**src/rtl/pwr_seq_pkg.sv**
```systemverilog
// Shared types and constants for the execution-unit power sequencer.
package pwr_seq_pkg;

  // Width of the shared wait/settle counter
  localparam int CNT_W = 8;

  // Default timing parameters
  localparam int SETTLE_CYCLES_DEF = 8;
  localparam int ACK_TIMEOUT_DEF   = 64;

  // Sequencer states; encodings are visible on seq_state
  typedef enum logic [3:0] {
    ST_ON      = 4'd0,
    ST_SAVE    = 4'd1,
    ST_ISO     = 4'd2,
    ST_PSW_OFF = 4'd3,
    ST_OFF     = 4'd4,
    ST_PSW_ON  = 4'd5,
    ST_SETTLE  = 4'd6,
    ST_RESTORE = 4'd7,
    ST_DEISO   = 4'd8
  } seq_state_e;

  // Registered control outputs, decoded from the state being entered
  typedef struct packed {
    logic save_req;
    logic restore_req;
    logic iso_enable;
    logic psw_on;
    logic dom_rst_n;
    logic domain_on;
  } seq_out_t;

  // Output pattern held while in a given state
  function automatic seq_out_t state_outputs(seq_state_e s);
    seq_out_t o;
    o.save_req    = (s == ST_SAVE);
    o.restore_req = (s == ST_RESTORE);
    o.domain_on   = (s == ST_ON);
    // Clamps stay on from isolation until the domain has been restored
    o.iso_enable  = (s == ST_ISO) || (s == ST_PSW_OFF) || (s == ST_OFF) ||
                    (s == ST_PSW_ON) || (s == ST_SETTLE) || (s == ST_RESTORE);
    o.psw_on      = !((s == ST_PSW_OFF) || (s == ST_OFF));
    // Domain reset held from switch-off until settle has completed
    o.dom_rst_n   = !((s == ST_PSW_OFF) || (s == ST_OFF) ||
                      (s == ST_PSW_ON) || (s == ST_SETTLE));
    return o;
  endfunction

endpackage

```
**src/rtl/pwr_seq_ctrl.sv**
```systemverilog
// Power-down/power-up sequencer for the execution-unit power domain.
// One FSM plus a shared counter used both for ack timeouts and settle delay.
module pwr_seq_ctrl
  import pwr_seq_pkg::*;
#(
  parameter int SETTLE_CYCLES = SETTLE_CYCLES_DEF,
  parameter int ACK_TIMEOUT   = ACK_TIMEOUT_DEF
) (
  input  logic       clk,
  input  logic       rst_n,
  input  logic       pd_req,
  input  logic       save_ack,
  input  logic       restore_ack,
  input  logic       psw_ack,
  output logic       save_req,
  output logic       restore_req,
  output logic       iso_enable,
  output logic       psw_on,
  output logic       dom_rst_n,
  output logic       domain_on,
  output logic [3:0] seq_state,
  output logic       timeout_err
);

  localparam logic [CNT_W-1:0] TMO_LAST    = CNT_W'(ACK_TIMEOUT - 1);
  localparam logic [CNT_W-1:0] SETTLE_LOAD = CNT_W'(SETTLE_CYCLES - 1);
  localparam logic [CNT_W-1:0] CNT_MAX     = '1;

  seq_state_e       state_q, state_d;
  logic [CNT_W-1:0] cnt_q, cnt_d;
  logic             err_q, err_d;
  seq_out_t         out_q;
  logic             ack_wait;

  // Next-state, counter and timeout-flag logic
  always_comb begin
    state_d  = state_q;
    cnt_d    = cnt_q;
    err_d    = err_q;
    ack_wait = 1'b0;
    unique case (state_q)
      ST_ON:      if (pd_req) state_d = ST_SAVE;
      ST_SAVE:    if (save_ack) state_d = pd_req ? ST_ISO : ST_DEISO;
                  else ack_wait = 1'b1;
      ST_ISO:     state_d = pd_req ? ST_PSW_OFF : ST_DEISO;
      ST_PSW_OFF: if (!psw_ack) state_d = ST_OFF;
                  else ack_wait = 1'b1;
      ST_OFF:     if (!pd_req) state_d = ST_PSW_ON;
      ST_PSW_ON:  if (psw_ack) state_d = ST_SETTLE;
                  else ack_wait = 1'b1;
      ST_SETTLE:  if (cnt_q == '0) state_d = ST_RESTORE;
                  else cnt_d = cnt_q - 1'b1;
      ST_RESTORE: if (restore_ack) state_d = ST_DEISO;
                  else ack_wait = 1'b1;
      ST_DEISO:   state_d = ST_ON;
      default:    state_d = ST_ON;
    endcase

    // Count cycles spent waiting; an ack in the same cycle pre-empts the timeout
    if (ack_wait) begin
      if (cnt_q != CNT_MAX) cnt_d = cnt_q + 1'b1;
      if (cnt_q == TMO_LAST) err_d = 1'b1;
    end

    // Counter restarts on each state change; SETTLE entry preloads the delay
    if (state_d != state_q) cnt_d = (state_d == ST_SETTLE) ? SETTLE_LOAD : '0;
  end

  // State, counter, sticky error and registered outputs
  always_ff @(posedge clk or negedge rst_n) begin
    if (!rst_n) begin
      state_q <= ST_ON;
      cnt_q   <= '0;
      err_q   <= 1'b0;
      out_q   <= state_outputs(ST_ON);
    end else begin
      state_q <= state_d;
      cnt_q   <= cnt_d;
      err_q   <= err_d;
      out_q   <= state_outputs(state_d);
    end
  end

  assign save_req    = out_q.save_req;
  assign restore_req = out_q.restore_req;
  assign iso_enable  = out_q.iso_enable;
  assign psw_on      = out_q.psw_on;
  assign dom_rst_n   = out_q.dom_rst_n;
  assign domain_on   = out_q.domain_on;
  assign seq_state   = state_q;
  assign timeout_err = err_q;

endmodule

```
**config.mk**
```make
export PLATFORM = asap7
export DESIGN_NAME = pwr_seq_ctrl
export DESIGN_NICKNAME = d
export VERILOG_FILES = /design/src/rtl/pwr_seq_pkg.sv /design/src/rtl/pwr_seq_ctrl.sv
export SDC_FILE = /design/constraint.sdc
export NUM_CORES = 1
export LEC_CHECK = 0
export ABC_AREA = 1
export BUFFER_PORTS_ARGS = -buffer_cell BUFx2_ASAP7_75t_R
export CAP_MARGIN = 10
export CORE_MARGIN = 0.75
export CORE_UTILIZATION = 54
export CORNER = WC
export CTS_CLUSTER_DIAMETER = 5
export DETAILED_ROUTE_END_ITERATION = 12
export PLACE_DENSITY = 0.78
export RECOVER_POWER = 100
export SYNTH_ARGS = -nofsm -noshare
export SYNTH_HDL_FRONTEND = slang
export SYNTH_SLANG_ARGS = --single-unit
export TNS_END_PERCENT = 5
```
**constraint.sdc**
```tcl
# times in ps, capacitances in fF
create_clock -name clk -period 400 [get_ports clk]
set_input_delay 80 -clock clk [delete_from_list [all_inputs] [get_ports clk]]
set_output_delay 80 -clock clk [all_outputs]
set_load 5 [all_outputs]
```
**Word level (Yosys, flattened, before mapping)**

Cells that the tools add are included.

- Latch bits: 0
- Word-level logic and storage cells: 63
- Memories: 0
- Output and inout port bits: 11
- Input bits: 6
- Memory bits (read-only): 0
- Memory bits (writable): 0
- Register bits: 19

- Equality and inequality tests: 17
- Shifts and indexed selects: 0
- Reduce and logical (&&, ||, !) cells: 14
- Divide/modulo/power cells: 0
- Bitwise operators: 0
- $lt $le $gt $ge: 0
- $add $sub $neg: 2
- Multipliers: 0
- Multiplexer cells: 21

Operator list:

| cell | number |
|---|---|
| 2-to-1 mux 8 bit | 5 |
| 2-to-1 mux 4 bit | 9 |
| equality test 4 x 3 -> 1 bit, second input constant | 8 |
| one-hot mux 4 bit (8 select lines) | 1 |
| equality test 4 x 2 -> 1 bit, second input constant | 4 |
| adder 8 x 1 -> 8 bit, second input constant | 1 |
| equality test 4 x 1 -> 1 bit, second input constant | 2 |
| equality test 8 x 6 -> 1 bit, second input constant | 1 |
| logical NOT 4 bit | 2 |
| logical NOT 8 bit | 1 |
| logical OR 1 bit | 8 |
| inequality test 8 bit, second input constant | 1 |
| subtractor 8 x 1 -> 8 bit, second input constant | 1 |
| 2-to-1 mux 1 bit | 4 |
| inequality test 4 bit | 1 |
| one-hot mux 1 bit (4 select lines) | 1 |
| 2-to-1 mux 3 bit | 1 |
| logical NOT 1 bit | 2 |
| AND reduction 2 bit | 1 |

**Longest topological paths before layout**

Gate-level depths: netlist (run 1).

- Depth in word-level cells: 9
- Depth in mapped cells: 10
- Gate-level depth less buffers: 10

**Worst setup path before layout (run 1)**

No wires, ideal clock.

- Path type: flip-flop to flip-flop
- Start: reg state_q[3], in the netlist seq_state[3]
- End: reg cnt_q[3]
- Buffers on the path: 0
- Data required time: 361.6 ps
- Arrival time: 414.5 ps
- Cell stages (with the launch flop): 10
- Clock period less this slack: 452.9 ps
- Library setup time: 38.4 ps
- Path slack: -52.9 ps
- Path through: DFFASRHQNx1 -> NAND2x2 -> INVx2 -> NAND3x1 -> NAND2x1 -> NOR2x2 -> AOI21x1 -> NOR2x2 -> NAND2x1 -> AOI21x1

- Longest elaborated chain between the ends: 5
- Elaborated cells between the ends (all ways): 22
- Those cells by class: eq/ne (8); mux (13); reduce/logical (1)

RTL lines:

| what | RTL line | source |
|---|---|---|
| start: declaration | pwr_seq_ctrl.sv:29 | `seq_state_e state_q, state_d;` |
| start signal: assignment | pwr_seq_ctrl.sv:77 | `state_q <= state_d;` |
| branches (longest 4 deep; another with one-hot mux 4 bit (8 select lines)) | - |  |
| 2-to-1 mux 8 bit * | pwr_seq_ctrl.sv:66 | `if (state_d != state_q) cnt_d = (state_d == ST_SETTLE) ? SETTLE_LOAD : '0;` |
| net cnt_d[3] | pwr_seq_ctrl.sv:30 | `logic [CNT_W-1:0] cnt_q, cnt_d;` |
| end signal: assignment | pwr_seq_ctrl.sv:78 | `cnt_q <= cnt_d;` |
| end: declaration | pwr_seq_ctrl.sv:30 |  |

Mark *: on every way through the listed nets, which the timed path passes.
A chain may end at the register's enable or synchronous reset.

**Final worst setup path (run 1)**

- Start: reg state_q[0], in the netlist seq_state[0]
- End: reg cnt_q[6]

Same word-level chain as after synthesis.

==> metrics.md, run 1 <==
| Metric | Value |
|---|---|
| Outcome | `finished, violations left` |
| Failing checks | `setup timing` |
| CTS buffer count | `3` |
| First-pass GRT wire length | `707 um` |
| First DRT Iteration DRCs | `16` |
| WL M4 | `roughly 34 um` |
| Post-DP Area | `approximately 30 um2` |
| Die X | `8.04 um` |
| Int Power | `178 uW` |
| Fin. Hold Viols | `0` |
| CP required | `between 400 and 500 ps` |
| Worst path slowest cell | `DFFASRHQNx1` |
| Fmax | `2290 MHz` |
| Critical Path Most Common Cell | `NAND2x2` |
| N_diodes | `0` |
| Crit. End Element | `flop` |
| Seq/Total Area, Yosys | `0.311` |
| RSZ-0062 raised after global routing | `true` |
| Power Density | `approximately 12000 mW/mm2` |
| CORE AREA | `between 40 and 50 um2` |
| Flop pwr share | `0.169` |
| Vias | `about 1700` |
| Hold buffer count at cts | `0` |
| Post-synth top area share | `0.311` |
| Largest net degree at the start of global routing | `20` |
| Worst slew pin tran | `about 140 ps` |
| Critical path depth | `8` |
| Max Cap Viol | `0` |
| Psw | `182 uW` |
| Post-Syn Area | `roughly 23 um2` |
| Total Wirelength | `roughly 410 um` |
| Util after Layout | `0.735` |
| Most frequent cells in the layout | `BUFx2, INVx1, NOR2x1` |
| Starting Density | `0.546` |
| Port bufs | `16` |
| Layout area overhead | `34.6%` |
| Reg2Reg Depth | `8` |
| Worst-Skew Late Latency | `roughly 73 ps` |
| Synth area leader | `DFFASRHQNx1` |
| Vias in the first global route | `1600` |
| CP Max Fanout | `7` |
| Die ar. | `64.7 um2` |
| Max-slew violations | `0` |
| Wire length per cell | `roughly 1.3 um` |
| Startpoint Class | `flop` |
| DR top layer | `M5` |
| GP Congestion | `0.528` |
| Ys Warns | `1` |
| Die height | `8.04 um` |
| Logic pwr share | `0.769` |
| Grt total ovfl | `0` |
| M3 WL | `about 200 um` |
| Main area contributors after synthesis | `DFFASRHQNx1, NAND2x1, NOR2x1` |
| DRT Pass-1 Iters | `2` |
| Clk slew on worst S/H paths | `62 ps` |
| Clock power frac | `0.063` |
| Post-route worst setup slack | `-36.1 ps` |
| Post-DP HPWL | `334 um` |
| Final cell count without fillers | `about 310` |
| Minimum clock period | `approximately 440 ps` |
| Buffers and inverters on the worst path | `1` |
| Yosys cell types | `29` |
| GRT Resource Usage Total | `0.0841` |
| Hold Path Class | `primary input to async pin` |
| Leakage power | `about 0.36 uW` |
| Fraction of registers with async set/reset | `1.00` |
| IO Count | `17` |
| H-tree level count | `1` |
| Vias/cell | `5.59` |
| Std-Cell Rows | `24` |
| Clock buffer depth | `2` |
| Mean Syn Cell Area | `0.131 um2` |
| Crit Path Class | `flop to flop` |
| # nets final | `267` |
| DRC | `0` |
| Commonest non-fill, non-tap cell in the layout | `BUFx2` |
| Top FF cell, synth | `DFFASRHQNx1` |
| Post-synthesis cell count | `about 180` |
| Crit-path leading delay family | `simple AND/OR/NAND/NOR gates` |
| TritonCTS clock tree | `built` |
| CP cell instances | `BUFx3 -> NAND2x2 -> NOR2x1 -> NAND3x2 -> NAND2x2 -> OAI21x1 -> NAND2x2 -> AOI211x1` |
| Final Cycle Share | `1.09` |
| Peak VDD IR | `between 0.003 and 0.004 V` |
| Total clock sinks | `19` |
| Root Buffer | `BUFx2` |
| Design Area, Final | `~31 um2` |
| Remaining antenna violation count after routing | `0` |
| Fraction of layout cells with a size suffix above 1 | `0.408` |
| Clock Skew | `approximately 9.9 ps` |
| Final setup fails | `14` |
| Synth Register Bits | `19` |
| CP arrival | `475 ps` |
| CP peak stage delay | `roughly 130 ps` |
| Rel. slew slack | `0.566` |
| Wire length on M2 | `164 um` |
| Post-Place Cells | `between 300 and 400` |
| Sw frac | `0.505` |
power groups by stage:
stage	sequential (uW)	clock (uW)	combinational, uW
after global placement	61.4	0	261
final	60.6	22.5	276
after global routing	61.4	24.4	289
after floorplan	67.7	0	180
after CTS	60.6	23.2	273
after detailed placement	61.9	0	263
final timing paths:
check / endpoint / slack, ps / start
worst max-delay path: cnt_q[6] / -36 / seq_state[0]
worst min-delay path: seq_state[1] / 14 / rst_n
worst max register to register: cnt_q[6] / -36 / seq_state[0]
worst min register to register: timeout_err / 99 / timeout_err
max in group asynchronous: domain_on / 311 / rst_n
min in group clk: save_req / 50 / save_ack
kinds of logic (layout without fill, tap and decap cells):
logic type	after synthesis	after routing	share of synthesized area
buffers and inverters	36	101	0.0927
XOR/XNOR	4	4	0.0277
AND/OR/NAND/NOR	87	87	0.414
other	1	19	0.00189
flip-flops	19	19	0.311
AO/OA/AOI/OAI	30	30	0.152
synthesized netlist by cell type, types with 3 or more instances:
library cell  instances
INVx1                27
NAND2x1              25
NOR2x1               25
DFFASRHQNx1          19
OAI21x1               9
NAND3x1               8
AO21x1                7
NOR3x1                6
AND2x2                5
AOI21x1               5
NAND2x2               5
AOI211x1              4
NOR2x2                4
XOR2x2                4
AND3x1                3
OA21x2                3
OR3x1                 3
registers in the layout (all words and copies together) (netlist names):
register and cells:
cnt_q 8, dom_rst_n 1, domain_on 1, iso_enable 1
psw_on 1, restore_req 1, save_req 1, seq_state 4
timeout_err 1
layer usage:
| layer | GRT usage | vias up |
|---|---|---|
| M7 | 0 | - |
| M4 | 0.0151 | 8 |
| M6 | 0 | 0 |
| M2 | 0.196 | 938 |
| M5 | 0.0266 | 0 |
| M3 | 0.170 | 78 |
| M1 | - | 699 |
through the flow:
step / worst slack (ps) / power (uW) / hold WS [ps] / TNS [ps]
floorplan: -52.9 / 248 / 37.2 / -444
global placement: -21.7 / 322 / 99.4 / -168
detailed placement: -30.6 / 325 / 102 / -303
CTS: -30.7 / 357 / 15.3 / -274
global route: -48.5 / 375 / 15.0 / -510
finish: -36.1 / 360 / 14.1 / -329
timing repair:
| action | 4_1_cts | 5_1_grt |
|---|---|---|
| resized for setup | 14 | 2 |
| pin swaps | 11 | 3 |
| hold endpoints to repair | 0 | 0 |
| endpoints found under the setup margin | 15 | 15 |
| setup buffers | 1 | 1 |
area by class of cell:
class | instances | area, um2
Clock inverter | 1 | 0.0875
Clock buffer | 3 | 0.219
Timing Repair Buffer | 64 | 5.53
Tie cell | 19 | 0.831
Fill cell | 203 | 11.2
Tap cell | 48 | 1.40
Sequential cell | 19 | 7.20
Inverter | 33 | 1.75
Multi-Input combinational cell | 121 | 14.1
No activity file was read; power rests on OpenSTA's default activity.
==> run 2, diff against run 1 <==
CAP_MARGIN = 0   (was 10)
CORE_ASPECT_RATIO = 0.6   (was not set)
==> run 2 against run 1 <==
Net effect:
- the flow still finishes with violations (setup timing)
- first-iteration DRC count shrank 56%
- via count up 0.23%
- sequential share of layout area rose by 0.20 points
- largest cell class unchanged
- highest routed layer unchanged
==> metrics.md, run 2 (same netlist as run 1, synthesis figures left out) <==
| Metric | Value |
|---|---|
| H-tree level count | `1 (unchanged)` |
| Final setup fails | `14 (unchanged)` |
| Die height | `6.57 um (-18%)` |
| Worst r2r src | `seq_state[0]` |
| Worst slew pin tran | `137 ps (-1.60 ps)` |
| Rel. slew slack | `0.571 (+0.00499)` |
| Fin. Hold Viols | `0 (unchanged)` |
| Failing checks | `setup timing` |
| Clock power frac | `0.079 (+0.016)` |
| Die ar. | `65.3 um2 (+1.0%)` |
| Outcome | `finished, violations left` |
| Fillers | `178 (-12%)` |
| Largest net degree at the start of global routing | `20 (unchanged)` |
| DRT Pass-1 Iters | `2 (unchanged)` |
| Die X | `9.95 um (+24%)` |
| Leakage power | `0.362 uW (+1.0%)` |
| Most flops, register | `cnt_q` |
| Fmax | `2290 MHz (about the same)` |
| Root Buffer | `BUFx2` |
| First DRT Iteration DRCs | `7 (-9)` |
| Final Cycle Share | `1.09 (about the same)` |
| Std-Cell Rows | `18 (-25%)` |
| Logic pwr share | `0.754 (-0.015)` |
| Vias in the first global route | `1591 (-0.56%)` |
| Power Density | `11900 mW/mm2 (+2.8%)` |
| Worst-Skew Late Latency | `72 ps (about the same)` |
| CP Max Fanout | `5 (-2)` |
| Clk slew on worst S/H paths | `60 ps (-3 ps)` |
| Reg2Reg Setup Slack | `-36 ps (about the same)` |
| IO Count | `17 (unchanged)` |
| Most frequent cells in the layout | `BUFx2, INVx1, NOR2x1, NAND2x1` |
| Post-route worst setup slack | `-35.8 ps (+0.299 ps)` |
| Psw | `183 uW (+0.63%)` |
| Layout area overhead | `33.4%` |
| Clock Skew | `9.27 ps (-0.672 ps)` |
| Minimum clock period | `436 ps (-0.298 ps)` |
| Hold Path Class | `primary input to async pin` |
| Clock buffer depth | `2 (unchanged)` |
| Crit. End Element | `flop` |
| Reg2Reg Depth | `8 (unchanged)` |
| Vias | `1727 (+0.23%)` |
| Wire length per cell | `1.52 um (+14%)` |
| DRC | `0 (unchanged)` |
| Max reg flops | `8 (unchanged)` |
| GP Congestion | `0.591 (+12%)` |
| First-pass GRT wire length | `710 um (+0.42%)` |
| Worst r2r dst | `dom_rst_n` |
| Sw frac | `0.499 (-0.00627)` |
| CORE AREA | `40.9 um2 (-3.3%)` |
| Fraction of layout cells with a size suffix above 1 | `0.395 (-0.0132)` |
| Commonest non-fill, non-tap cell in the layout | `BUFx2` |
| Total Wirelength | `444 um (+8.0%)` |
| Flop pwr share | `0.166 (-0.003)` |
| Crit Path Class | `flop to flop` |
| Grt total ovfl | `0 (unchanged)` |
| Fin Setup TNS | `-354 ps (-24.7 ps)` |
| Peak VDD IR | `0.00353 V (+16%)` |
| N_diodes | `0 (unchanged)` |
| CP arrival | `479 ps (+4 ps)` |
| RSZ-0062 raised after global routing | `true` |
| Max Cap Viol | `0 (unchanged)` |
| Int Power | `183 uW (+3.2%)` |
| Remaining antenna violation count after routing | `0 (unchanged)` |
| GRT Resource Usage Total | `0.0874 (+0.00331)` |
| # nets final | `263 (-1.5%)` |
| CP required | `444 ps (+4 ps)` |
| M3 WL | `204 um (+0.99%)` |
| Starting Density | `0.565 (+0.0187)` |
| Vias/cell | `5.91 (+5.7%)` |
| Fin Hold WS | `15.1 ps (+0.965 ps)` |
| Max-slew violations | `0 (unchanged)` |
| Port bufs | `16 (unchanged)` |
| Startpoint Class | `flop` |
| WL M4 | `42 um (+24%)` |
| Post-DP HPWL | `354 um (+6.1%)` |
| DR top layer | `M5` |
| Wire length on M2 | `191 um (+16%)` |
| Total clock sinks | `19 (unchanged)` |
| TritonCTS clock tree | `built` |
| CTS buffer count | `3 (unchanged)` |
[run 2: worst max-delay path, cell delays in order (launching register included)]
cell and delay (ps):
DFFASRHQNx1 136, BUFx3 57, INVx8 15, NAND2x2 14
OR3x1 56, OAI21x1 26, NOR3x1 44, OA21x2 44
NOR2x1 15
[run 2: per-layer routing]
| layer | global-route usage | vias up |
|---|---|---|
| M3 | 0.160 | 95 |
| M1 | - | 690 |
| M2 | 0.217 | 931 |
| M5 | 0.0159 | 0 |
| M7 | 0 | - |
| M6 | 0 | 0 |
| M4 | 0.0349 | 11 |
[run 2: worst max-delay path by stage]
stage	startpoint	end	slack [ps]
floorplan	seq_state[3]	cnt_q[3]	-53
global placement	seq_state[0]	cnt_q[7]	-21
detailed placement	seq_state[0]	cnt_q[7]	-31
CTS	seq_state[0]	cnt_q[4]	-33
global route	seq_state[0]	cnt_q[6]	-50
finish	seq_state[0]	dom_rst_n	-36
[run 2: cell type report]
type                    instances  area (um2)  share of cell area
multi-input cells             121        14.3               0.463
repair buffers                 60        5.34               0.173
inverters                      33        1.74              0.0562
well taps                      36        1.05              0.0340
tie cells                      19       0.831              0.0269
flip-flops and latches         19        7.20               0.233
clock buffers                   4       0.423              0.0137
[run 2: power by group through the flow]
stage	combinational, uW	clock (uW)	sequential [uW]
after floorplan	180	0	67.7
after global placement	248	0	61.8
after detailed placement	251	0	62.1
after CTS	258	29.4	60.9
after global routing	288	30.7	61.7
final	276	29.1	60.9
[run 2: stage by stage]
step           area [um2]   util  cells  total power, uW  worst slack, ps
3_5_place_dp         29.1  0.710    281              313            -30.5
5_1_grt              30.9  0.754    292              381            -50.4
2_1_floorplan        23.9      -    195              248            -52.9
4_1_cts              29.8  0.728    287              348            -32.7
3_3_place_gp         29.1  0.710    281              310            -21.3
6_report             30.9  0.754    292              366            -35.8
[run 2: what timing repair did]
action,in CTS,in global routing
setup buffers,2,5
pin swaps,8,15
gates resized for setup,6,10
endpoints found under the setup margin,14,15
cloned,0,0
hold buffers,0,0
==> run 3, diff against run 2 <==
ABC_AREA = not set   (was 1)
CORE_UTILIZATION = 40   (was 54)
PLACE_DENSITY = not set   (was 0.78)
==> run 3 against run 2 <==
Net effect:
- the flow still finishes with violations (setup timing)
- final cell count is 4.1% lower
- design area is 8.6% lower
- combinational power down 22%
- count of clock-buffer cells in the layout unchanged
- synthesized cell count decreased by 14%
- wire length increased by 1.6%
- register-to-register slack improved by 5 ps
- sequential power is 10% lower
- first-iteration DRC count rose to 9.1 times the previous value
- highest routed layer unchanged
==> metrics.md, run 3 <==
| Metric | Value |
|---|---|
| Outcome | `finished, violations left` |
| Failing checks | `setup timing` |
| Seq/Total Area, Yosys | `0.355 (+0.0439)` |
| Crit Path Class | `flop to flop` |
| Hold Path Class | `primary input to async pin` |
| CP required | `445 ps (+2 ps)` |
| Final setup fails | `14 (unchanged)` |
| Fin. Hold Viols | `0 (unchanged)` |
| Die ar. | `75.0 um2 (+15%)` |
| Synth Register Bits | `19 (unchanged)` |
| Post-DP HPWL | `338 um (-4.4%)` |
| DRC | `0 (unchanged)` |
| Worst-Skew Late Latency | `71 ps (about the same)` |
| # nets final | `247 (-6.1%)` |
| First DRT Iteration DRCs | `64 (+57)` |
| Fraction of registers with async set/reset | `1.00 (unchanged)` |
| CP Max Fanout | `9 (+4)` |
| H-tree level count | `1 (unchanged)` |
| Starting Density | `0.409 (-0.156)` |
| Util after Layout | `0.569 (-0.185)` |
| Std-Cell Rows | `20 (+2)` |
| Fin Setup TNS | `-270 ps (+83.7 ps)` |
| Clk slew on worst S/H paths | `57 ps (-2 ps)` |
| CORE AREA | `49.6 um2 (+21%)` |
| IO Count | `17 (unchanged)` |
| Peak VDD IR | `0.00331 V (-6.4%)` |
| Top FF cell, synth | `DFFASRHQNx1` |
| Synth area leader | `DFFASRHQNx1` |
| CP arrival | `476 ps (-3 ps)` |
| Max reg flops | `8 (unchanged)` |
| Die X | `10.7 um (+7.4%)` |
| TritonCTS clock tree | `built` |
| Reg2Reg Depth | `7 (-1)` |
| Clock buffer depth | `2 (unchanged)` |
| Mean Syn Cell Area | `0.132 um2 (+1.4%)` |
| Crit. End Element | `flop` |
| Most frequent cells in the layout | `BUFx2, INVx1, DFFASRHQNx1, TIEHIx1, AO21x1` |
| Total Power | `298 uW (-19%)` |
| Minimum clock period | `431 ps (-4.80 ps)` |
| Hold buffer count at cts | `0 (unchanged)` |
| Vias | `1777 (+2.9%)` |
| Layout area overhead | `39.1%` |
| Wire length per cell | `1.61 um (+5.9%)` |
| Post-Syn Area | `20.3 um2 (-12%)` |
| Most flops, register | `cnt_q` |
| Place WS | `-37.1 ps (-6.62 ps)` |
| Yosys cell types | `37 (+28%)` |
| Worst r2r dst | `cnt_q[6]` |
| Post-synth top area share | `0.355 (+0.0439)` |
| GP Congestion | `0.554 (-6.2%)` |
| Total Wirelength | `451 um (+1.6%)` |
| Ys Warns | `1 (unchanged)` |
| CTS buffer count | `3 (unchanged)` |
| Startpoint Class | `flop` |
| Vias in the first global route | `1581 (-0.63%)` |
| Commonest non-fill, non-tap cell in the layout | `BUFx2` |
| Post-route worst setup slack | `-31.0 ps (+4.80 ps)` |
| Post-Place Cells | `265 (-5.7%)` |
| DRT Pass-1 Iters | `3 (+1)` |
| Fmax | `2320 MHz (+1.1%)` |
| Largest net degree at the start of global routing | `20 (unchanged)` |
| Power Density | `10600 mW/mm2 (-11%)` |
| Post-synthesis cell count | `153 (-14%)` |
| Rel. slew slack | `0.571 (about the same)` |
| Leakage power | `0.361 uW (-0.40%)` |
| Fillers | `279 (+57%)` |
| Final cell count without fillers | `280 (-4.1%)` |
| Vias/cell | `6.35 (+7.3%)` |
| Worst slew pin tran | `137 ps (+0.128 ps)` |
| Total clock sinks | `19 (unchanged)` |
| Final Cycle Share | `1.08 (-0.0120)` |
| Max-slew violations | `0 (unchanged)` |
| First-pass GRT wire length | `746 um (+5.1%)` |
| Top cells by count, synth | `INVx1, DFFASRHQNx1, AO21x1, NAND2x1` |
| Most frequent cell after synthesis | `INVx1` |
| Reg2Reg Setup Slack | `-31 ps (+5 ps)` |
| N_diodes | `0 (unchanged)` |
| RSZ-0062 raised after global routing | `true` |
| Port bufs | `16 (unchanged)` |
| Worst r2r src | `seq_state[1]` |
| Clock Skew | `7.73 ps (-1.55 ps)` |
| Max Cap Viol | `0 (unchanged)` |
| Die height | `7.01 um (+6.8%)` |
| Root Buffer | `BUFx2` |
| Grt total ovfl | `0 (unchanged)` |
| Fraction of layout cells with a size suffix above 1 | `0.508 (+0.114)` |
| Remaining antenna violation count after routing | `0 (unchanged)` |
| GRT Resource Usage Total | `0.0783 (-0.00917)` |
| Main area contributors after synthesis | `DFFASRHQNx1, INVx1, AO21x1` |
==> run 3: how the worst max path moves through the flow <==
stage	startpoint	endpoint	slack [ps]	depth (start not counted)
floorplan	cnt_q[1]	cnt_q[4]	-64	6
global placement	psw_ack	cnt_q[6]	-32	7
detailed placement	psw_ack	cnt_q[6]	-37	7
CTS	seq_state[1]	cnt_q[6]	-33	7
global route	seq_state[2]	domain_on	-42	7
finish	seq_state[1]	cnt_q[6]	-31	7
==> run 3: what timing repair did <==
action / 4_1_cts / 5_1_grt
setup endpoints to repair: 13 / 17
cloned: 1 / 0
resized for setup: 16 / 6
endpoints found under the hold margin: 0 / 0
setup buffers: 3 / 7
pin swaps: 9 / 8
==> run 3: area by class of cell <==
cell class,instances,area [um2],area share
Clock buffer,4,0.423,0.0150
Inverter,26,1.22,0.0435
Multi-Input combinational cell,100,11.5,0.407
Sequential cell,19,7.20,0.256
Tap cell,40,1.17,0.0414
Tie cell,19,0.831,0.0295
Timing Repair Buffer,72,5.88,0.208
==> run 3: per-layer routing <==
layer | wire [um] | up-vias | GRT usage
M1 | - | 687 | -
M2 | 187 | 958 | 0.208
M3 | 203 | 119 | 0.139
M4 | 55 | 13 | 0.0269
M5 | 5 | 0 | 0.0110
M6 | 0 | 0 | 0
M7 | 0 | - | 0
==> run 3: critical path: stages (launching register included) <==
cell and delay [ps]:
DFFASRHQNx1 105, BUFx6f 41, XOR2x2 44, OAI21x1 13, OA33x2 44, AND4x1 53, OA21x2 54, OA31x2 49
==> run 3: kinds of logic (layout without fill, tap and decap cells) <==
logic type | after synthesis | in the layout | synth area share
other | 1 | 19 | 0.00216
and+or+nand+nor | 54 | 54 | 0.253
DFF | 19 | 19 | 0.355
xor gates and xnor gates | 6 | 6 | 0.0475
AOI/OAI and AO/OA | 39 | 40 | 0.238
buffers and inverters | 34 | 102 | 0.104
==> run 3: stage by stage <==
stage                     area, um2  hold slack [ps]
after floorplan                21.1             37.2
after global placement         26.1              107
after detailed placement       26.1              108
after CTS                      27.5             17.4
after global routing           28.2             17.2
final                          28.2             17.5
==> run 3: power by group <==
group,switching [uW],internal (uW)
logic,106,107
registers,4.87,49.7
clock network,14.8,14.3
